Note: the PDK is modified. The flow below ran on ASAP7 with modified .lib files, in which the cells' delays, pin capacitances and power were randomly rescaled. The results are therefore not those of the original ASAP7. The other PDK files (.lef, .gds, wire RC) are unchanged.

File: config.mk
export PLATFORM = asap7
export DESIGN_NAME = serial_mult_unit
export DESIGN_NICKNAME = d
export VERILOG_FILES = /design/src/rtl/serial_mult_unit.sv
export SDC_FILE = /design/constraint.sdc
export NUM_CORES = 1
export LEC_CHECK = 0
export BUFFER_PORTS_ARGS = -buffer_cell BUFx4_ASAP7_75t_R
export CORE_MARGIN = 3
export CORE_UTILIZATION = 50
export CORNER = TC
export DETAILED_ROUTE_END_ITERATION = 8
export GPL_TIMING_DRIVEN = 0
export PLACE_DENSITY = 0.68
export RECOVER_POWER = 25
export REMOVE_ABC_BUFFERS = 1
export SKIP_CTS_REPAIR_TIMING = 1
export SLEW_MARGIN = 20
export SYNTH_ARGS = -nofsm -noshare
export SYNTH_HDL_FRONTEND = slang
export SYNTH_SLANG_ARGS = --single-unit
export TC_NLDM_LIB_FILES = /design/modified/asap7sc7p5t_AO_RVT_TT_nldm_211120.lib /design/modified/asap7sc7p5t_INVBUF_RVT_TT_nldm_220122.lib /design/modified/asap7sc7p5t_OA_RVT_TT_nldm_211120.lib /design/modified/asap7sc7p5t_SIMPLE_RVT_TT_nldm_211120.lib /design/modified/asap7sc7p5t_SEQ_RVT_TT_nldm_220123.lib
File: constraint.sdc
# times in ps, capacitances in fF
create_clock -name clk -period 1220 [get_ports clk]
set_clock_uncertainty 10 [all_clocks]
set_input_delay 61 -clock clk [delete_from_list [all_inputs] [get_ports clk]]
set_output_delay 61 -clock clk [all_outputs]
set_load 0.5 [all_outputs]
File: src/rtl/serial_mult_unit.sv
// Serial shift-add multiplier / multiply-accumulator with push-button nibble entry.
// Define SERIAL_MULT_DEBOUNCE_EN to build the debouncer on the synchronised load button.
module serial_mult_unit #(
    parameter int unsigned OPW       = 8,
    parameter int unsigned NIB_W     = 4,
    parameter int unsigned DB_CYCLES = 256,
    localparam int unsigned NBYTES   = (2 * OPW) / 8,
    localparam int unsigned BSW      = (NBYTES > 1) ? $clog2(NBYTES) : 1
) (
    input  logic             clk,
    input  logic             reset,
    input  logic [NIB_W-1:0] data_in,
    input  logic             valid,
    input  logic             mode,
    input  logic             clr_acc,
    input  logic [BSW-1:0]   byte_sel,
    output logic [7:0]       data_out,
    output logic             busy,
    output logic             done
);

    localparam int unsigned PW   = 2 * OPW;
    localparam int unsigned NGRP = PW / NIB_W;
    localparam int unsigned LCW  = (NGRP > 1) ? $clog2(NGRP) : 1;
    localparam int unsigned SCW  = (OPW > 1) ? $clog2(OPW) : 1;

    if ((OPW % NIB_W) != 0 || (PW % 8) != 0 || DB_CYCLES == 0) begin : g_param_check
        $error("serial_mult_unit: illegal parameter combination");
    end

    typedef enum logic {
        StIdle,
        StMult
    } state_e;

    // Button synchroniser
    logic sync1_q, sync1_d;
    logic sync2_q, sync2_d;
    logic valid_db;

    always_comb begin
        sync1_d = valid;
        sync2_d = sync1_q;
    end

    always_ff @(posedge clk) begin
        if (reset) begin
            sync1_q <= 1'b0;
            sync2_q <= 1'b0;
        end else begin
            sync1_q <= sync1_d;
            sync2_q <= sync2_d;
        end
    end

`ifdef SERIAL_MULT_DEBOUNCE_EN
    localparam int unsigned DBW = $clog2(DB_CYCLES + 1);

    logic [DBW-1:0] db_cnt_q, db_cnt_d;
    logic           valid_db_q, valid_db_d;

    // Counter only advances while the synchronised level disagrees with the filtered one.
    always_comb begin
        db_cnt_d   = '0;
        valid_db_d = valid_db_q;
        if (sync2_q != valid_db_q) begin
            if (db_cnt_q == DBW'(DB_CYCLES - 1)) begin
                valid_db_d = sync2_q;
            end else begin
                db_cnt_d = db_cnt_q + 1'b1;
            end
        end
    end

    always_ff @(posedge clk) begin
        if (reset) begin
            db_cnt_q   <= '0;
            valid_db_q <= 1'b0;
        end else begin
            db_cnt_q   <= db_cnt_d;
            valid_db_q <= valid_db_d;
        end
    end

    assign valid_db = valid_db_q;
`else
    assign valid_db = sync2_q;
`endif

    // Rising-edge detect of the filtered button
    logic vdb_prev_q, vdb_prev_d;
    logic load_pulse;

    always_comb begin
        vdb_prev_d = valid_db;
        load_pulse = valid_db & ~vdb_prev_q;
    end

    // Operand entry
    logic [PW-1:0]  operand_q, operand_d;
    logic [LCW-1:0] ld_cnt_q, ld_cnt_d;
    logic           start;
    state_e         state_q, state_d;

    always_comb begin
        operand_d = operand_q;
        ld_cnt_d  = ld_cnt_q;
        start     = 1'b0;
        if (load_pulse && (state_q == StIdle)) begin
            operand_d = {operand_q[PW-NIB_W-1:0], data_in};
            if (ld_cnt_q == LCW'(NGRP - 1)) begin
                ld_cnt_d = '0;
                start    = 1'b1;
            end else begin
                ld_cnt_d = ld_cnt_q + 1'b1;
            end
        end
    end

    // Shift-add datapath and control
    logic [PW-1:0]  mcand_q, mcand_d;
    logic [OPW-1:0] mplier_q, mplier_d;
    logic [PW-1:0]  acc_q, acc_d;
    logic [SCW-1:0] step_q, step_d;
    logic           mode_q, mode_d;
    logic           busy_q, busy_d;
    logic           done_q, done_d;

    always_comb begin
        state_d  = state_q;
        busy_d   = busy_q;
        done_d   = 1'b0;
        mcand_d  = mcand_q;
        mplier_d = mplier_q;
        acc_d    = acc_q;
        step_d   = step_q;
        mode_d   = mode_q;
        unique case (state_q)
            StIdle: begin
                // Operands come from operand_d so the final group is already included.
                if (start) begin
                    state_d  = StMult;
                    busy_d   = 1'b1;
                    mcand_d  = {{OPW{1'b0}}, operand_d[PW-1:OPW]};
                    mplier_d = operand_d[OPW-1:0];
                    acc_d    = '0;
                    step_d   = '0;
                    mode_d   = mode;
                end
            end
            StMult: begin
                if (mplier_q[0]) begin
                    acc_d = acc_q + mcand_q;
                end
                mcand_d  = mcand_q << 1;
                mplier_d = mplier_q >> 1;
                step_d   = step_q + 1'b1;
                if (step_q == SCW'(OPW - 1)) begin
                    state_d = StIdle;
                    busy_d  = 1'b0;
                    done_d  = 1'b1;
                end
            end
            default: begin
                state_d = StIdle;
                busy_d  = 1'b0;
            end
        endcase
    end

    always_ff @(posedge clk) begin
        if (reset) begin
            state_q <= StIdle;
            busy_q  <= 1'b0;
            done_q  <= 1'b0;
        end else begin
            state_q <= state_d;
            busy_q  <= busy_d;
            done_q  <= done_d;
        end
    end

    // Result register: written during the done cycle, clr_acc forces a zero base
    logic [PW-1:0] result_q, result_d;
    logic [PW-1:0] base;

    always_comb begin
        base     = clr_acc ? '0 : result_q;
        result_d = base;
        if (done_q) begin
            result_d = mode_q ? (base + acc_q) : acc_q;
        end
    end

    always_ff @(posedge clk) begin
        if (reset) begin
            vdb_prev_q <= 1'b0;
            operand_q  <= '0;
            ld_cnt_q   <= '0;
            mcand_q    <= '0;
            mplier_q   <= '0;
            acc_q      <= '0;
            step_q     <= '0;
            mode_q     <= 1'b0;
            result_q   <= '0;
        end else begin
            vdb_prev_q <= vdb_prev_d;
            operand_q  <= operand_d;
            ld_cnt_q   <= ld_cnt_d;
            mcand_q    <= mcand_d;
            mplier_q   <= mplier_d;
            acc_q      <= acc_d;
            step_q     <= step_d;
            mode_q     <= mode_d;
            result_q   <= result_d;
        end
    end

    // Byte select; unmatched codes leave the output at zero
    always_comb begin
        data_out = '0;
        for (int unsigned i = 0; i < NBYTES; i++) begin
            if (byte_sel == BSW'(i)) begin
                data_out = result_q[8*i +: 8];
            end
        end
    end

    assign busy = busy_q;
    assign done = done_q;

endmodule

File: asap7_excerpts/config.mk
# Excerpt of asap7/config.mk
# A value set with ?= is a default, which the design's own settings replace.
export DONT_USE_CELLS          = *x1p*_ASAP7* *xp*_ASAP7*
export DONT_USE_CELLS          += SDF* ICG*
export IO_PLACER_H             ?= M4
export IO_PLACER_V             ?= M5
export MIN_ROUTING_LAYER       ?= M2
export MIN_CLK_ROUTING_LAYER   ?= M4
export MAX_ROUTING_LAYER       ?= M7
File: asap7_excerpts/tech.lef
# Excerpt of asap7/lef/asap7_tech_1x_201209.lef
LAYER M2
  TYPE ROUTING ;
  DIRECTION HORIZONTAL ;
  WIDTH 0.018 ;
  PITCH 0.045 0.036 ;
END M2
LAYER M3
  TYPE ROUTING ;
  DIRECTION VERTICAL ;
  PITCH 0.036 ;
  WIDTH 0.018 ;
END M3
LAYER M4
  TYPE ROUTING ;
  DIRECTION HORIZONTAL ;
  PITCH 0.048 ;
  WIDTH 0.024 ;
END M4
LAYER M5
  TYPE ROUTING ;
  DIRECTION VERTICAL ;
  PITCH 0.048 ;
  WIDTH 0.024 ;
END M5
LAYER M6
  TYPE ROUTING ;
  DIRECTION HORIZONTAL ;
  PITCH 0.064 ;
  WIDTH 0.032 ;
END M6
LAYER M7
  TYPE ROUTING ;
  DIRECTION VERTICAL ;
  PITCH 0.064 ;
  WIDTH 0.032 ;
  TYPE ROUTING ;
  DIRECTION VERTICAL ;
END M7
# Excerpt of asap7/lef/asap7sc7p5t_28_R_1x_220121a.lef
SITE asap7sc7p5t
  CLASS CORE ;
  SIZE 0.054 BY 0.270 ;
END asap7sc7p5t
File: asap7_excerpts/setRC.tcl
# Excerpt of asap7/setRC.tcl
# Resistance in kohm and capacitance in fF, per um of wire. Final timing uses extracted values instead.
set_layer_rc -layer M2 -resistance 4.62311E-02 -capacitance 1.84542E-01
set_layer_rc -layer M3 -resistance 3.63251E-02 -capacitance 1.53955E-01
set_layer_rc -layer M4 -resistance 2.03083E-02 -capacitance 1.89434E-01
set_layer_rc -layer M5 -resistance 1.93005E-02 -capacitance 1.71593E-01
set_layer_rc -layer M6 -resistance 1.18619E-02 -capacitance 1.76146E-01
set_layer_rc -layer M7 -resistance 1.25311E-02 -capacitance 1.47030E-01
set_wire_rc -signal -resistance 3.23151E-02 -capacitance 1.73323E-01
set_wire_rc -clock -resistance 5.13971E-02 -capacitance 1.44549E-01
File: asap7_excerpts/modified/cells.lib
/* modified .lib (not the original values) */
/* Excerpt of the modified library that the flow read. It holds, for a selection of cell families,
   the type with the most instances after synthesis of the first run. Some cells of the worst setup
   path after layout of the first run are included. Some of that path's arcs have their delay table,
   with only the index points near the path's slews and loads. Where several tables fit an arc's
   edges, the slowest sets its delay; tables that set no delay on this path are left out. Further
   tables are examples, with their first few index points only. Units and nominal conditions, the
   same in each file, are given once. Everything else is left out. */
/* /design/modified/asap7sc7p5t_AO_RVT_TT_nldm_211120.lib (modified) */
library (asap7sc7p5t_AO_RVT_TT_nldm_211120) {
  delay_model : table_lookup;
  capacitive_load_unit (1,ff);
  leakage_power_unit : "1pW";
  time_unit : "1ps";
  voltage_unit : "1V";
  nom_voltage : 0.7;
  lu_table_template (delay_template_7x7_x1) {
    variable_1 : input_net_transition;
    variable_2 : total_output_net_capacitance;
  }
  cell (AO21x1_ASAP7_75t_R) {
    area : 0.08748;
    leakage_power () {
      value : 168.653;
    }
    pin (Y) {
      direction : output;
      function : "(A1 * A2) + (B)";
      timing () {
        related_pin : "B";
        timing_sense : positive_unate;
        timing_type : combinational;
        when : "(!A1 * A2)";
        cell_fall (delay_template_7x7_x1) {
          index_1 ("20, 40, 80");
          index_2 ("0.72, 1.44, 2.88");
          values ( \
            "24.1251, 27.0956, 32.2624", \
            "28.3629, 31.4336, 36.6843", \
            "34.446, 37.6591, 43.0747" \
          );
        }
      }
    }
    pin (A1) {
      direction : input;
      capacitance : 0.695031;
      rise_capacitance : 0.695031;
      fall_capacitance : 0.684349;
    }
    pin (A2) {
      direction : input;
      capacitance : 0.712525;
      rise_capacitance : 0.712525;
      fall_capacitance : 0.712012;
    }
    pin (B) {
      direction : input;
      capacitance : 0.713421;
      rise_capacitance : 0.705637;
      fall_capacitance : 0.713421;
    }
  }
}
/* /design/modified/asap7sc7p5t_INVBUF_RVT_TT_nldm_220122.lib (modified) */
library (asap7sc7p5t_INVBUF_RVT_TT_nldm_211120) {
  lu_table_template (delay_template_7x7_x1) {
    variable_1 : input_net_transition;
    variable_2 : total_output_net_capacitance;
  }
  power_lut_template (power_template_7x7_x1) {
    variable_1 : input_transition_time;
    variable_2 : total_output_net_capacitance;
  }
  cell (BUFx2_ASAP7_75t_R) {
    area : 0.0729;
    leakage_power () {
      value : 219.646;
    }
    pin (Y) {
      direction : output;
      function : "A";
      internal_power () {
        related_pin : "A";
        rise_power (power_template_7x7_x1) {
          index_1 ("5, 10");
          index_2 ("1.44, 2.88");
          values ( \
            "0.26069, 0.273156", \
            "0.255222, 0.266653" \
          );
        }
      }
    }
    pin (A) {
      direction : input;
      capacitance : 0.560993;
      rise_capacitance : 0.560993;
      fall_capacitance : 0.560941;
    }
  }
  cell (BUFx6f_ASAP7_75t_R) {
    area : 0.1458;
    pin (Y) {
      direction : output;
      function : "A";
      timing () {
        related_pin : "A";
        timing_sense : positive_unate;
        timing_type : combinational;
        cell_fall (delay_template_7x7_x1) {
          index_1 ("20, 40, 80, 160");
          index_2 ("5.76, 11.52");
          values ( \
            "16.2004, 18.8002", \
            "20.4256, 23.1157", \
            "26.2982, 29.1005", \
            "34.2628, 37.3269" \
          );
        }
      }
    }
    pin (A) {
      direction : input;
      capacitance : 1.26301;
      rise_capacitance : 1.26177;
      fall_capacitance : 1.26301;
    }
  }
  cell (INVx1_ASAP7_75t_R) {
    area : 0.04374;
    leakage_power () {
      value : 57.8094;
    }
    pin (Y) {
      direction : output;
      function : "!A";
      timing () {
        related_pin : "A";
        timing_sense : negative_unate;
        timing_type : combinational;
        cell_fall (delay_template_7x7_x1) {
          index_1 ("80, 160");
          index_2 ("11.52, 23.04");
          values ( \
            "58.5111, 90.4359", \
            "79.2311, 115.662" \
          );
        }
      }
    }
    pin (A) {
      direction : input;
      capacitance : 0.855501;
      rise_capacitance : 0.855501;
      fall_capacitance : 0.855113;
    }
  }
}
/* /design/modified/asap7sc7p5t_OA_RVT_TT_nldm_211120.lib (modified) */
library (asap7sc7p5t_OA_RVT_TT_nldm_211120) {
  lu_table_template (delay_template_7x7_x1) {
    variable_1 : input_net_transition;
    variable_2 : total_output_net_capacitance;
  }
  power_lut_template (power_template_7x7_x1) {
    variable_1 : input_transition_time;
    variable_2 : total_output_net_capacitance;
  }
  cell (OA21x2_ASAP7_75t_R) {
    area : 0.10206;
    leakage_power () {
      value : 224.056;
    }
    pin (Y) {
      direction : output;
      function : "(A1 * B) + (A2 * B)";
      timing () {
        related_pin : "A1";
        timing_sense : positive_unate;
        timing_type : combinational;
        cell_rise (delay_template_7x7_x1) {
          index_1 ("5, 10");
          index_2 ("1.44, 2.88");
          values ( \
            "15.1451, 17.7931", \
            "16.2372, 18.8834" \
          );
        }
      }
      internal_power () {
        related_pin : "B";
        when : "(!A1 * A2)";
        rise_power (power_template_7x7_x1) {
          index_1 ("5, 10");
          index_2 ("1.44, 2.88, 5.76");
          values ( \
            "0.193944, 0.203316, 0.212825", \
            "0.189809, 0.198899, 0.208651" \
          );
        }
      }
    }
    pin (A1) {
      direction : input;
      capacitance : 0.560231;
      rise_capacitance : 0.552616;
      fall_capacitance : 0.560231;
    }
    pin (A2) {
      direction : input;
      capacitance : 0.59074;
      rise_capacitance : 0.589763;
      fall_capacitance : 0.59074;
    }
    pin (B) {
      direction : input;
      capacitance : 0.578381;
      rise_capacitance : 0.578381;
      fall_capacitance : 0.570762;
    }
  }
}
/* /design/modified/asap7sc7p5t_SIMPLE_RVT_TT_nldm_211120.lib (modified) */
library (asap7sc7p5t_SIMPLE_RVT_TT_nldm_211120) {
  lu_table_template (delay_template_7x7_x1) {
    variable_1 : input_net_transition;
    variable_2 : total_output_net_capacitance;
  }
  cell (AND2x2_ASAP7_75t_R) {
    area : 0.08748;
    leakage_power () {
      value : 167.76;
    }
    pin (Y) {
      direction : output;
      function : "(A * B)";
      timing () {
        related_pin : "A";
        timing_sense : positive_unate;
        timing_type : combinational;
        cell_rise (delay_template_7x7_x1) {
          index_1 ("5, 10, 20");
          index_2 ("1.44, 2.88");
          values ( \
            "16.6784, 19.7538", \
            "17.718, 20.7842", \
            "19.6994, 22.7604" \
          );
        }
      }
    }
    pin (A) {
      direction : input;
      capacitance : 0.517159;
      rise_capacitance : 0.517159;
      fall_capacitance : 0.50301;
    }
    pin (B) {
      direction : input;
      capacitance : 0.563165;
      rise_capacitance : 0.562847;
      fall_capacitance : 0.563165;
    }
  }
  cell (MAJx2_ASAP7_75t_R) {
    area : 0.13122;
    leakage_power () {
      value : 271.365;
    }
    pin (Y) {
      direction : output;
      function : "(A * B) + (A * C) + (B * C)";
      timing () {
        related_pin : "A";
        timing_sense : positive_unate;
        timing_type : combinational;
        cell_rise (delay_template_7x7_x1) {
          index_1 ("5, 10");
          index_2 ("1.44, 2.88");
          values ( \
            "17.4452, 20.5408", \
            "18.6327, 21.7222" \
          );
        }
      }
    }
    pin (A) {
      direction : input;
      capacitance : 0.687261;
      rise_capacitance : 0.686842;
      fall_capacitance : 0.687261;
    }
    pin (B) {
      direction : input;
      capacitance : 1.29687;
      rise_capacitance : 1.28659;
      fall_capacitance : 1.29687;
    }
    pin (C) {
      direction : input;
      capacitance : 1.10286;
      rise_capacitance : 1.10286;
      fall_capacitance : 1.1019;
    }
  }
  cell (NAND2x1_ASAP7_75t_R) {
    area : 0.08748;
    leakage_power () {
      value : 93.0602;
    }
    pin (Y) {
      direction : output;
      function : "(!A) + (!B)";
      timing () {
        related_pin : "A";
        timing_sense : negative_unate;
        timing_type : combinational;
        cell_rise (delay_template_7x7_x1) {
          index_1 ("5, 10, 20");
          index_2 ("0.72, 1.44, 2.88");
          values ( \
            "7.05643, 9.07208, 13.0035", \
            "8.2229, 10.3047, 14.223", \
            "10.7105, 12.7531, 16.7199" \
          );
        }
      }
    }
    pin (A) {
      direction : input;
      capacitance : 1.33675;
      rise_capacitance : 1.33675;
      fall_capacitance : 1.28786;
    }
    pin (B) {
      direction : input;
      capacitance : 1.33695;
      rise_capacitance : 1.33494;
      fall_capacitance : 1.33695;
    }
  }
  cell (NOR2x1_ASAP7_75t_R) {
    area : 0.08748;
    leakage_power () {
      value : 85.3453;
    }
    pin (Y) {
      direction : output;
      function : "(!A * !B)";
      timing () {
        related_pin : "B";
        timing_sense : negative_unate;
        timing_type : combinational;
        cell_fall (delay_template_7x7_x1) {
          index_1 ("80, 160, 320");
          index_2 ("0.72, 1.44, 2.88");
          values ( \
            "17.1601, 22.0664, 29.8387", \
            "22.9289, 29.6237, 40.1979", \
            "30.9108, 40.0217, 54.1325" \
          );
        }
      }
    }
    pin (A) {
      direction : input;
      capacitance : 1.3218;
      rise_capacitance : 1.27214;
      fall_capacitance : 1.3218;
    }
    pin (B) {
      direction : input;
      capacitance : 1.34268;
      rise_capacitance : 1.34268;
      fall_capacitance : 1.33942;
    }
  }
  cell (OR2x2_ASAP7_75t_R) {
    area : 0.08748;
    leakage_power () {
      value : 136.669;
    }
    pin (Y) {
      direction : output;
      function : "(A) + (B)";
    }
    pin (A) {
      direction : input;
      capacitance : 0.709404;
      rise_capacitance : 0.693641;
      fall_capacitance : 0.709404;
    }
    pin (B) {
      direction : input;
      capacitance : 0.72907;
      rise_capacitance : 0.72907;
      fall_capacitance : 0.727383;
    }
  }
  cell (OR3x1_ASAP7_75t_R) {
    area : 0.08748;
    pin (Y) {
      direction : output;
      function : "(A) + (B) + (C)";
      timing () {
        related_pin : "B";
        timing_sense : positive_unate;
        timing_type : combinational;
        cell_fall (delay_template_7x7_x1) {
          index_1 ("80, 160, 320");
          index_2 ("2.88, 5.76, 11.52");
          values ( \
            "58.9867, 71.0028, 92.8827", \
            "70.9363, 83.1574, 105.2", \
            "89.5042, 102.145, 124.384" \
          );
        }
      }
    }
    pin (A) {
      direction : input;
      capacitance : 0.828113;
      rise_capacitance : 0.828113;
      fall_capacitance : 0.825177;
    }
    pin (B) {
      direction : input;
      capacitance : 0.774287;
      rise_capacitance : 0.75844;
      fall_capacitance : 0.774287;
    }
    pin (C) {
      direction : input;
      capacitance : 0.774687;
      rise_capacitance : 0.757362;
      fall_capacitance : 0.774687;
    }
  }
  cell (XNOR2x2_ASAP7_75t_R) {
    area : 0.16038;
    leakage_power () {
      value : 227.076;
    }
    pin (Y) {
      direction : output;
      function : "(A * B) + (!A * !B)";
      timing () {
        related_pin : "A";
        timing_sense : positive_unate;
        timing_type : combinational;
        when : "B";
        cell_rise (delay_template_7x7_x1) {
          index_1 ("5, 10");
          index_2 ("1.44, 2.88, 5.76");
          values ( \
            "19.6628, 22.9812, 28.6799", \
            "20.6995, 24.0175, 29.7173" \
          );
        }
      }
    }
    pin (A) {
      direction : input;
      capacitance : 1.22555;
      rise_capacitance : 1.22018;
      fall_capacitance : 1.22555;
    }
    pin (B) {
      direction : input;
      capacitance : 1.18484;
      rise_capacitance : 1.18484;
      fall_capacitance : 1.05307;
    }
  }
}
/* /design/modified/asap7sc7p5t_SEQ_RVT_TT_nldm_220123.lib (modified) */
library (asap7sc7p5t_SEQ_RVT_TT_nldm_220123) {
  lu_table_template (delay_template_7x7) {
    variable_1 : input_net_transition;
    variable_2 : total_output_net_capacitance;
  }
  power_lut_template (passive_power_template_7x1) {
    variable_1 : input_transition_time;
  }
  cell (DFFHQNx1_ASAP7_75t_R) {
    area : 0.2916;
    leakage_power () {
      value : 415.824;
    }
    pin (QN) {
      direction : output;
      function : "IQN";
      timing () {
        related_pin : "CLK";
        timing_sense : non_unate;
        timing_type : rising_edge;
        cell_rise (delay_template_7x7) {
          index_1 ("20, 40");
          index_2 ("5.76, 11.52, 23.04");
          values ( \
            "50.6958, 66.0582, 95.732", \
            "54.2086, 69.5799, 99.2433" \
          );
        }
      }
    }
    pin (CLK) {
      direction : input;
      capacitance : 0.716851;
      rise_capacitance : 0.716445;
      fall_capacitance : 0.716851;
      internal_power () {
        when : "(!D * !QN)";
        fall_power (passive_power_template_7x1) {
          index_1 ("5, 10");
          values ( \
            "0.964046, 0.95828" \
          );
        }
      }
    }
    pin (D) {
      direction : input;
      capacitance : 0.843821;
      rise_capacitance : 0.843821;
      fall_capacitance : 0.839116;
    }
    ff (IQN,IQNN) {
      clocked_on : "CLK";
      next_state : "!D";
    }
  }
}
The following results are with the modified .lib, not the original.
Word-level counts from Yosys, hierarchy flattened:

Index checks and enable logic that the tools add are counted.

* $lt $le $gt $ge: 0
* add/subtract/negate cells: 4
* reduce and logical (&&, ||, !) cells: 5
* bitwise gates (word level): 3
* divide/modulo/power cells: 0
* shifts and indexed selects: 0
* $mul: 0
* muxes and demuxes: 24
* equal/unequal tests: 5

Operators by type and width (number)
* two-way mux 16 bit: 7
* case mux 16 bit (2 select lines): 2
* adder 16 bit: 2
* two-way mux 8 bit: 2
* case mux 8 bit (2 select lines): 1
* two-way mux 1 bit: 7
* case mux 3 bit (2 select lines): 1
* AND reduction 2 bit: 3
* != test 2 x 1 -> 1 bit (second input constant): 2
* case mux 1 bit (2 select lines): 2
* adder 3 x 1 -> 3 bit (second input constant): 1
* == test 3 bit (second input constant): 1
* two-way mux 3 bit: 1
* adder 2 x 1 -> 2 bit (second input constant): 1
* == test 2 bit (second input constant): 1
* two-way mux 2 bit: 1
* != test 2 bit (second input constant): 1
* NOT 1 bit: 2
* OR reduction 2 bit: 1
* AND 1 bit: 1
* logical AND 1 bit: 1

* latch bits: 0
* memory bits (read-only): 0
* register bits after elaboration: 84
* word-level logic and storage cells: 55
* bits in writable memories: 0
* memories: 0
* input bits: 10
* output and inout bits: 10

Longest topological paths before layout:

Gate-level depths: netlist of the first run.

* word-level depth: 6
* mapped depth: 18
* depth with buffers taken out: 10

Least setup slack after synthesis of the first run:

OpenSTA, ideal clock, no wires.

* path type: input to register
* start point: in clr_acc
* end point: reg result_q[10]
* cell stages on the path: 18
* slack: 716.7 ps
* path buffers: 8
* arrival: 479.2 ps
* setup time: 14.1 ps
* data required time: 1195.9 ps
* cells stage by stage: BUFx12f BUFx4f BUFx4f BUFx2 BUFx2 OR3x1 FAx1 INVx1 OR4x1 OA211x2 BUFx6f OA22x2 BUFx6f OA22x2 BUFx6f OR5x1 AND4x1 AOI21x1

* cells in the longest elaborated chain, start to end: 4

Ends and longest elaborated chain
* from (decl): RTL line 15 `input logic clr_acc,`
* two-way mux 16 bit *: RTL line 188 `base = clr_acc ? '0 : result_q;`
* adder 16 bit: RTL line 191 `result_d = mode_q ? (base + acc_q) : acc_q;`
* two-way mux 16 bit: RTL line 191
* two-way mux 16 bit *: RTL line 190 `if (done_q) begin`
* to (signal assigned): RTL line 215 `result_q <= result_d;`
* to (decl): RTL line 184 `logic [PW-1:0] result_q, result_d;`

Mark *: on every way between the ends. The rest lies on a longest branch, timed or not.
A chain may end at the register's enable or synchronous reset.

Worst setup path after layout of the first run:

* start point: reg state_q
* end point: reg mplier_q[7]

* cells in the longest elaborated chain, start to end: 5
* elaborated cells between the ends (all ways): 7
* those cells by class: eq/ne: 1; mux: 4; bitwise: 1; reduce/logical: 1

Ends and longest elaborated chain
* from (decl): RTL line 103 `state_e state_q, state_d;`
* from (signal assigned): RTL line 173 `state_q <= StIdle;`
* from (signal assigned): RTL line 177 `state_q <= state_d;`
* NOT 1 bit (no line)
* logical AND 1 bit: RTL line 109 `if (load_pulse && (state_q == StIdle)) begin`
* two-way mux 16 bit: RTL line 109
* two-way mux 8 bit: RTL line 141 `if (start) begin`
* case mux 8 bit (2 select lines): RTL line 138 `unique case (state_q)`
* to (signal assigned): RTL line 211 `mplier_q <= mplier_d;`
* to (decl): RTL line 122 `logic [OPW-1:0] mplier_q, mplier_d;`

Parallel ways exist; a longest one is shown, timed or not. The select of a mux whose other input is x is not followed.

The excerpt's cells in the synthesized netlist of the first run:

Cells by type
* DFFHQNx1: number 82, area 23.911 µm²
* BUFx2: number 76, area 5.540 µm²
* INVx1: number 60, area 2.624 µm²
* OA21x2: number 50, area 5.103 µm²
* NOR2x1: number 49, area 4.287 µm²
* NAND2x1: number 45, area 3.937 µm²
* AO21x1: number 44, area 3.849 µm²
* OR2x2: number 36, area 3.149 µm²
* OR3x1: number 36, area 3.149 µm²
* XNOR2x2: number 25, area 4.010 µm²
* AND2x2: number 23, area 2.012 µm²
* MAJx2: number 21, area 2.756 µm²
* BUFx6f: number 6, area 0.875 µm²
* types not in the excerpt (32): number 241, area 31.726 µm²
* total: number 794, area 96.928 µm²

Slew, load and delay along the final worst setup path of the first run:

With extracted wires. A load is pins plus wire; the timer also models wire resistance, so a delay can differ from the table's value at that load.

* path type: register to register
* launch clock arrival: 47.4 ps

Arcs
* DFFHQNx1: timing arc CLK to QN, transitions rise to rise, input wire delay 0.0 ps, input transition 26.3 ps, fanout 21, output load 16.97 fF, cell delay 79.8 ps, output arrival 127.2 ps
* INVx1: timing arc A to Y, transitions rise to fall, input wire delay 2.3 ps, input transition 107.2 ps, fanout 16, output load 17.25 fF, cell delay 80.0 ps, output arrival 209.5 ps
* OR3x1: timing arc B to Y, transitions fall to fall, input wire delay 4.1 ps, input transition 121.3 ps, fanout 7, output load 7.89 fF, cell delay 85.2 ps, output arrival 298.7 ps
* BUFx6f: timing arc A to Y, transitions fall to fall, input wire delay 0.3 ps, input transition 71.7 ps, fanout 10, output load 10.63 fF, cell delay 26.7 ps, output arrival 325.8 ps
* NOR3x1: timing arc C to Y, transitions fall to rise, input wire delay 1.5 ps, input transition 15.0 ps, fanout 18, output load 15.19 fF, cell delay 60.1 ps, output arrival 387.4 ps
* OR3x1: timing arc C to Y, transitions rise to rise, input wire delay 1.9 ps, input transition 126.0 ps, fanout 15, output load 20.26 fF, cell delay 125.5 ps, output arrival 514.8 ps
* NOR2x1: timing arc B to Y, transitions rise to fall, input wire delay 1.4 ps, input transition 215.1 ps, fanout 1, output load 1.01 fF, cell delay 28.7 ps, output arrival 544.9 ps
* AO21x1: timing arc B to Y, transitions fall to fall, input wire delay 0.1 ps, input transition 33.6 ps, fanout 1, output load 1.26 fF, cell delay 29.2 ps, output arrival 574.2 ps

* arrival: 574.4 ps
* data required time: 1254.5 ps
* slack: 680.1 ps

The following results are with the modified .lib, not the original.
==> results of run 1 <==
[cell type report]
| cell class | instances | area [um2] |
|---|---|---|
| fill | 929 | 90.3 |
| multi-input combinational | 560 | 62.5 |
| sequential | 82 | 23.9 |
| tap | 100 | 2.92 |
| inverter | 62 | 2.73 |
| timing repair buffer | 24 | 2.60 |
| clock inverter | 6 | 1.37 |
| clock buffer | 10 | 1.12 |
[routing by layer]
metal	up-vias	GRT usage, %
M3	349	12.7
M4	35	1.23
M1	2674	-
M5	0	1.52
M6	0	0
M7	-	0
M2	3773	12.5
[stage by stage]
step	hold WS, ps	setup slack [ps]	power [mW]	area (um2)
2_1_floorplan	22.4	625	0.156	89.2
3_3_place_gp	23.1	541	0.162	94.1
3_5_place_dp	23.8	687	0.162	94.5
4_1_cts	19.9	682	0.234	97.0
5_1_grt	17.7	656	0.237	97.1
6_report	21.4	680	0.232	97.1
[registers in the layout, indices dropped and copies added, names as in the netlist, 2 cells and up]
signal and cells:
acc_q 16, ld_cnt_q 2, mcand_q 16, mplier_q 8, operand_q 14, result_q 16
step_q 3
[logic make-up after synthesis]
kind of cell               Yosys count  share of synthesized area (%)
buffers and inverters              152                           10.8
adders and majority gates           23                           3.26
and+or+nand+nor                    270                           26.5
AOI/OAI and AO/OA                  227                           28.1
DFF                                 82                           24.7
xor gates and xnor gates            40                           6.66
[power breakdown]
group	internal, mW	switching (mW)
logic	0.00847	0.00826
registers	0.136	0.00354
clock network	0.0297	0.0464
[layout by cell type (no fill, tap or decap), drive strengths merged, types with 4 or more instances in the layout]
| cell | count |
|---|---|
| OAI22 | 17 |
| NAND2 | 45 |
| AND3 | 18 |
| INV | 65 |
| AOI21 | 20 |
| NAND3 | 6 |
| AND4 | 8 |
| AO21 | 44 |
| OR4 | 28 |
| AO32 | 13 |
| AO221 | 6 |
| OR2 | 38 |
| OA33 | 6 |
| OA221 | 4 |
| OAI21 | 15 |
| AND2 | 23 |
| OA21 | 50 |
| OR3 | 36 |
| AOI211 | 9 |
| NOR3 | 8 |
| BUF | 34 |
| XOR2 | 12 |
| NOR2 | 49 |
| XNOR2 | 28 |
| OA211 | 27 |
| DFFHQN | 82 |
| OR5 | 9 |
| OA22 | 7 |
| MAJ | 21 |
[worst max-delay path: stages (launching register included)]
cell	delay, ps
DFFHQNx1	80
INVx1	80
OR3x1	85
BUFx6f	27
NOR3x1	60
OR3x1	125
NOR2x1	29
AO21x1	29
[worst max-delay path by stage]
| stage | to | depth (start not counted) |
|---|---|---|
| 2_1_floorplan | mcand_q[5]$_SDFFE_PP0P_ | 6 |
| 3_3_place_gp | mcand_q[5]$_SDFFE_PP0P_ | 6 |
| 3_5_place_dp | mplier_q[7]$_SDFFE_PP0P_ | 7 |
| 4_1_cts | mplier_q[7]$_SDFFE_PP0P_ | 7 |
| 5_1_grt | mplier_q[7]$_SDFFE_PP0P_ | 7 |
| 6_report | mplier_q[7]$_SDFFE_PP0P_ | 7 |
==> out/metrics.cfg, run 1 <==
[outcome]
outcome = completed

[clock_network]
cts_root_buf = BUFx4
clk_latency_ps = 49
numCtsBuffers = 9
clock_path_buffers = 2
clk_pin_slew_ps = 27
h-tree-depth = 3
cts_tree = done
cts_sinks = 82

[layout]
drive_above_1_share_pct = 35.3
final_core_util_pct = 51.8
syn2layout_area_growth_pct = 0.180
stdcell_count = 844
antennaDiodeCount = 0
fin_nets = 751

[critical_path]
r2r-start = state_q$_SDFF_PP0_
startpoint_type = register
cp.required_ps = 1255
critPathCaptureType = register
ff2ff_setup_slack_ps = 680
worst-setup-path-type = reg -> reg
timing.rr.end = mplier_q[7]$_SDFFE_PP0P_
crit_fanout = 21
worstRegToRegCells = 7
startpoint = state_q$_SDFF_PP0_
worstPathArrival_ps = 574

[floorplan]
coreArea_um2 = 187
boundaryPins = 20
die_w_um = 19.9
die_area_um2 = 397
start_util_pct = 51.7
rows = 50
die_h_um = 19.9

[synth]
ys_warn_count = 1
yosys-top-cells-area = DFFHQNx1 25%, BUFx2 5.7%, OA21x2 5.3%, NOR2x1 4.4%, XNOR2x2 4.1%
postSynth.topFlopCell = DFFHQNx1
synth.top_cell.area_share_pct = 24.7
synth.most_common_cell = DFFHQNx1
ys_async_sr_fraction_pct = 0
synth_area_um2 = 96.9
synth_cells = 794
yosys-top-cells-count = 82 x DFFHQNx1, 76 x BUFx2, 60 x INVx1, 50 x OA21x2, 49 x NOR2x1
synth_top_area_cell = DFFHQNx1
synth_cell_type_count = 45
yosys_register_bits = 82
synth.avg_cell_area_um2 = 0.122
ys_seq_area_share_pct = 24.7

[timing]
timing.fmax_mhz = 1850
tns_ps = 0
setup_viol_count_final = 0
relSlewSlack_pct = 8.48
final-hold-violation-count = 0
grt_setup_unrepaired = false
tightestPinTransition_ps = 293
drv_slew = 0
layout_min_cycle_time_ps = 540
min_period_over_period_pct = 44.3

[global_routing]
overflow = 0
grt_max_degree = 67
grt_util_all_layers_pct = 5.84
grt_pass1_vias = 6401
grt_pass1_wl_mm = 3.08

[placed_design]
dp_cells = 826
portBuffers = 19
hpwl_mm = 1.37
gp_congestion = 0.597

[routing]
routed_wl_mm = 1.90
vias = 6831
wl_per_cell_um = 2.26
top_layer = M5
drt_iter0_drc = 181
m4_length_um = 128
viasPerCell = 8.09
dr.pass1.iters = 4
route.detailed.drc = 0
wl_m2_um = 745
wl_m3_um = 986
antenna_left = 0

[worst_hold_path]
hp-start = valid
hold-path-cell-count = 2
hold-path-endpoint = sync1_q$_SDFF_PP0_
hold_class = in -> reg

[job]
max-cap-violations = 0

[power]
ir_drop_v = 0.000881
p_per_area_nw_per_um2 = 2390
leakagePower_nw = 122

No activity file was read; power rests on OpenSTA's default activity.
==> run 2: changes to the inputs <==
==> constraint.sdc (replaced) <==
# times in ps, capacitances in fF
create_clock -name clk -period 520 [get_ports clk]
set_clock_uncertainty 10 [all_clocks]
set_input_delay 26 -clock clk [delete_from_list [all_inputs] [get_ports clk]]
set_output_delay 26 -clock clk [all_outputs]
set_load 0.5 [all_outputs]
The following results are with the modified .lib, not the original.
==> out/metrics.cfg, run 2 (synthesis results as in run 1) <==
[critical_path]
worst-setup-path-type = reg -> reg
worstPathArrival_ps = 527
startpoint = state_q$_SDFF_PP0_
critPathTopFamily = simple AND/OR/NAND/NOR gates
crit_fanout = 21
r2r-start = state_q$_SDFF_PP0_
crit_slowest_cell = OR3x2
startpoint_type = register
cp_cell_sequence = INVx1, OR3x1, BUFx6f, NOR3x1, OR3x2, NOR2x1, AO21x1
path_buf_inv = 2
cp.required_ps = 554
max_stage_delay_ps = 87
critPathCaptureType = register

[power]
ir_drop_v = 0.00206
p_per_area_nw_per_um2 = 5600
leakagePower_nw = 122

[routing]
vias = 6839
route.detailed.drc = 0
dr.pass1.iters = 4
antenna_left = 0
viasPerCell = 8.07
routed_wl_mm = 1.91
wl_per_cell_um = 2.25
drt_iter0_drc = 174

[timing]
layout_min_cycle_time_ps = 493
drv_slew = 0
relSlewSlack_pct = 10.8
final-hold-violation-count = 0
whs_ps = 5.97
setup_viol_count_final = 0
timing.fmax_mhz = 2030
worst_slack_ps = 27.1
min_period_over_period_pct = 94.8
grt_setup_unrepaired = false
tightestPinTransition_ps = 285

[layout]
biggestRegsByFlops = acc_q (16), mcand_q (16), result_q (16)
layout_commonest_cell = DFFHQNx1
multi_input_area_um2 = 62.6
final_area_um2 = 97.4
antennaDiodeCount = 0
nFillCells = 933
regArea_um2 = 23.9
syn2layout_area_growth_pct = 0.511
fin_nets = 754
drive_above_1_share_pct = 35.7
mostFrequentLayoutCells = 82 x DFFHQNx1, 61 x INVx1, 50 x OA21x2, 49 x NOR2x1, 45 x NAND2x1

[floorplan]
start_util_pct = 51.7
rows = 50
die_area_um2 = 397
boundaryPins = 20
die_h_um = 19.9
die_w_um = 19.9
coreArea_um2 = 187

[placed_design]
gp_congestion = 0.597
post-place-ws_ps = -13.2
post_dp_cell_area_um2 = 94.5
hpwl_mm = 1.37
portBuffers = 19

[clock_network]
clk_pin_slew_ps = 27
cts_sinks = 82
numCtsBuffers = 9
cts_root_buf = BUFx4
cts_tree = done
clock_path_buffers = 2
h-tree-depth = 3
clk_latency_ps = 49

[worst_hold_path]
hp-start = data_in[0]
hold_class = in -> reg

[global_routing]
grt_util_all_layers_pct = 5.84
overflow = 0
grt_pass1_wl_mm = 3.08
grt_pass1_vias = 6401
grt_max_degree = 67

[job]
max-cap-violations = 0

[outcome]
outcome = completed

## run 2: worst min-delay path, stage by stage
cell,delay [ps]
BUFx2,10
BUFx4,17
OA211x2,22
## run 2: metrics by stage
step           power [mW]  utilization, %  TNS, ps  instances
2_1_floorplan       0.365               -    -1218        704
3_3_place_gp        0.380            50.2    -4132        823
3_5_place_dp        0.381            50.4    -23.5        826
4_1_cts             0.548            51.8    -41.1        842
5_1_grt             0.556            52.0        0        847
6_report            0.546            52.0        0        847
## run 2: power by group
group	leakage (nW)	total [mW]	switching, mW	internal, mW
combinational	86.5	0.0400	0.0195	0.0204
sequential	32.6	0.327	0.00831	0.319
clock	3.32	0.178	0.108	0.0697
## run 2: layout make-up
| class | instances | area share [%] |
|---|---|---|
| repair buffers | 27 | 2.89 |
| clock inverters | 6 | 1.41 |
| inverters | 62 | 2.80 |
| well taps | 100 | 2.99 |
| clock buffers | 10 | 1.15 |
| flip-flops and latches | 82 | 24.5 |
| multi-input cells | 560 | 64.2 |
## run 2: per-layer routing
metal / vias to the layer above / track usage, % / wire length, um
M3: 340 / 12.7 / 988
M1: 2680 / - / -
M2: 3782 / 12.5 / 745
M6: 0 / 0 / 0
M4: 37 / 1.23 / 130
M7: - / 0 / 0
M5: 0 / 1.52 / 43
## run 2: path summary, 6_finish.rpt
check	to	slack [ps]	depth (start not counted)
setup / recovery	mplier_q[7]$_SDFFE_PP0P_	27	7
hold / removal	operand_q[0]$_SDFF_PP0_	6	3
setup reg to reg	mplier_q[7]$_SDFFE_PP0P_	27	7
hold reg to reg	mplier_q[2]$_SDFFE_PP0P_	23	1
==> run 3: changes to the inputs <==
--- a/config.mk
+++ b/config.mk
@@ -6,7 +6,6 @@
 export NUM_CORES = 1
 export LEC_CHECK = 0
 export BUFFER_PORTS_ARGS = -buffer_cell BUFx4_ASAP7_75t_R
-export CORE_MARGIN = 3
 export CORE_UTILIZATION = 50
 export CORNER = TC
 export DETAILED_ROUTE_END_ITERATION = 8
The following results are with the modified .lib, not the original.
==> out/metrics.cfg, run 3 (synthesis results as in run 1) <==
[outcome]
outcome = completed

[global_routing]
gr-usage-m3_pct = 19.7
grt_util_all_layers_pct = 9.01
grt_pass1_wl_mm = 2.97
grt_pass1_vias = 6302
grt_max_degree = 67
busiest_layer = M2
overflow = 0
m4_usage_pct = 1.56
grtUsagem2_pct = 20.1

[floorplan]
coreArea_um2 = 191
boundaryPins = 20
die_h_um = 15.9
rows = 51
start_util_pct = 50.7
die_area_um2 = 254
die_w_um = 15.9

[layout]
multi_input_area_um2 = 62.5
nFillCells = 949
layout_commonest_cell = DFFHQNx1
syn2layout_area_growth_pct = 0.782
final_area_um2 = 97.7
fin_nets = 755
final_core_util_pct = 51.1
antennaDiodeCount = 0
regArea_um2 = 23.9
biggestRegsByFlops = acc_q (16), mcand_q (16), result_q (16)
mostFrequentLayoutCells = 82 x DFFHQNx1, 61 x INVx1, 50 x OA21x2, 49 x NOR2x1, 45 x NAND2x1
drive_above_1_share_pct = 35.8

[timing]
tightestPinTransition_ps = 196
worst_slack_ps = 43.9
relSlewSlack_pct = 38.9
final-hold-violation-count = 0
tns_ps = 0
whs_ps = 4.20
drv_slew = 0
layout_min_cycle_time_ps = 476
setup_viol_count_final = 0
min_period_over_period_pct = 91.6
timing.fmax_mhz = 2100
grt_setup_unrepaired = false

[clock_network]
cts_tree = done
cts_root_buf = BUFx4
clk_latency_ps = 51
numCtsBuffers = 9
clk_pin_slew_ps = 29
clock_path_buffers = 2
h-tree-depth = 3
cts_sinks = 82

[placed_design]
gp_congestion = 0.599
post-place-ws_ps = 3.60
post_dp_cell_area_um2 = 94.7
portBuffers = 19
hpwl_mm = 1.31

[critical_path]
critPathCaptureType = register
crit_slowest_cell = OR3x2
startpoint_type = register
crit_fanout = 21
worst-setup-path-type = reg -> reg
cp_cell_sequence = INVx1, OR3x1, NOR3x1, OR3x2, NOR2x1, AO21x1
cp.required_ps = 549
worstPathArrival_ps = 505
max_stage_delay_ps = 100

[power]
internal_power_mw = 0.400
p_sw_share_pct = 26.1
clockPowerShare_pct = 32.0
power.switching_mw = 0.141
combPwrFrac_pct = 7.5
leakagePower_nw = 123
p_per_area_nw_per_um2 = 5530
ir_drop_v = 0.00209
pwr-share-seq_pct = 60.5

[job]
max-cap-violations = 0

[routing]
drt_iter0_drc = 219
routed_wl_mm = 1.87
m4_length_um = 119
wl_per_cell_um = 2.20
wl_m2_um = 749
vias = 6929
dr.pass1.iters = 4
route.detailed.drc = 0
wl_m3_um = 969
viasPerCell = 8.15
antenna_left = 0

[worst_hold_path]
hold_class = in -> reg

-- run 3: power by group through the flow --
stage / sequential [mW] / combinational [mW] / clock, mW
after CTS: 0.327 / 0.0400 / 0.175
after detailed placement: 0.341 / 0.0399 / 0
final: 0.327 / 0.0404 / 0.173
after global routing: 0.328 / 0.0419 / 0.180
after floorplan: 0.340 / 0.0252 / 0
after global placement: 0.341 / 0.0386 / 0
-- run 3: worst max-delay path: cells and delay by family, from the launching register on --
family                 cells  cell delay [ps]
flip-flops                 1               74
AO/OA/AOI/OAI              1               20
AND/OR/NAND/NOR            4              267
buffers and inverters      1               88
-- run 3: cell type report --
class	instances	area share, %
Clock inverter	7	1.70
Multi-Input combinational cell	560	64.0
Tap cell	102	3.04
Timing Repair Buffer	28	3.09
Clock buffer	9	0.940
Inverter	62	2.79
Sequential cell	82	24.5
-- run 3: per-layer routing --
metal,vias up,part of all wire [%]
M1,2682,-
M2,3869,40
M3,350,52
M4,28,6.4
M5,0,1.5
M6,0,0
M7,-,0
-- run 3: final timing paths --
| path | from | to | slack, ps | depth (start not counted) |
|---|---|---|---|---|
| worst max register to register | state_q$_SDFF_PP0_ | mcand_q[0]$_SDFFE_PP0P_ | 44 | 6 |
| worst max-delay path | state_q$_SDFF_PP0_ | mcand_q[0]$_SDFFE_PP0P_ | 44 | 6 |
| worst min register to register | mplier_q[2]$_SDFFE_PP0P_ | mplier_q[2]$_SDFFE_PP0P_ | 23 | 1 |
| worst min-delay path | data_in[2] | operand_q[2]$_SDFF_PP0_ | 4 | 4 |
-- run 3: through the flow --
| stage | std cells | power (mW) |
|---|---|---|
| 2_1_floorplan | 704 | 0.365 |
| 3_3_place_gp | 825 | 0.379 |
| 3_5_place_dp | 829 | 0.381 |
| 4_1_cts | 845 | 0.542 |
| 5_1_grt | 850 | 0.550 |
| 6_report | 850 | 0.541 |
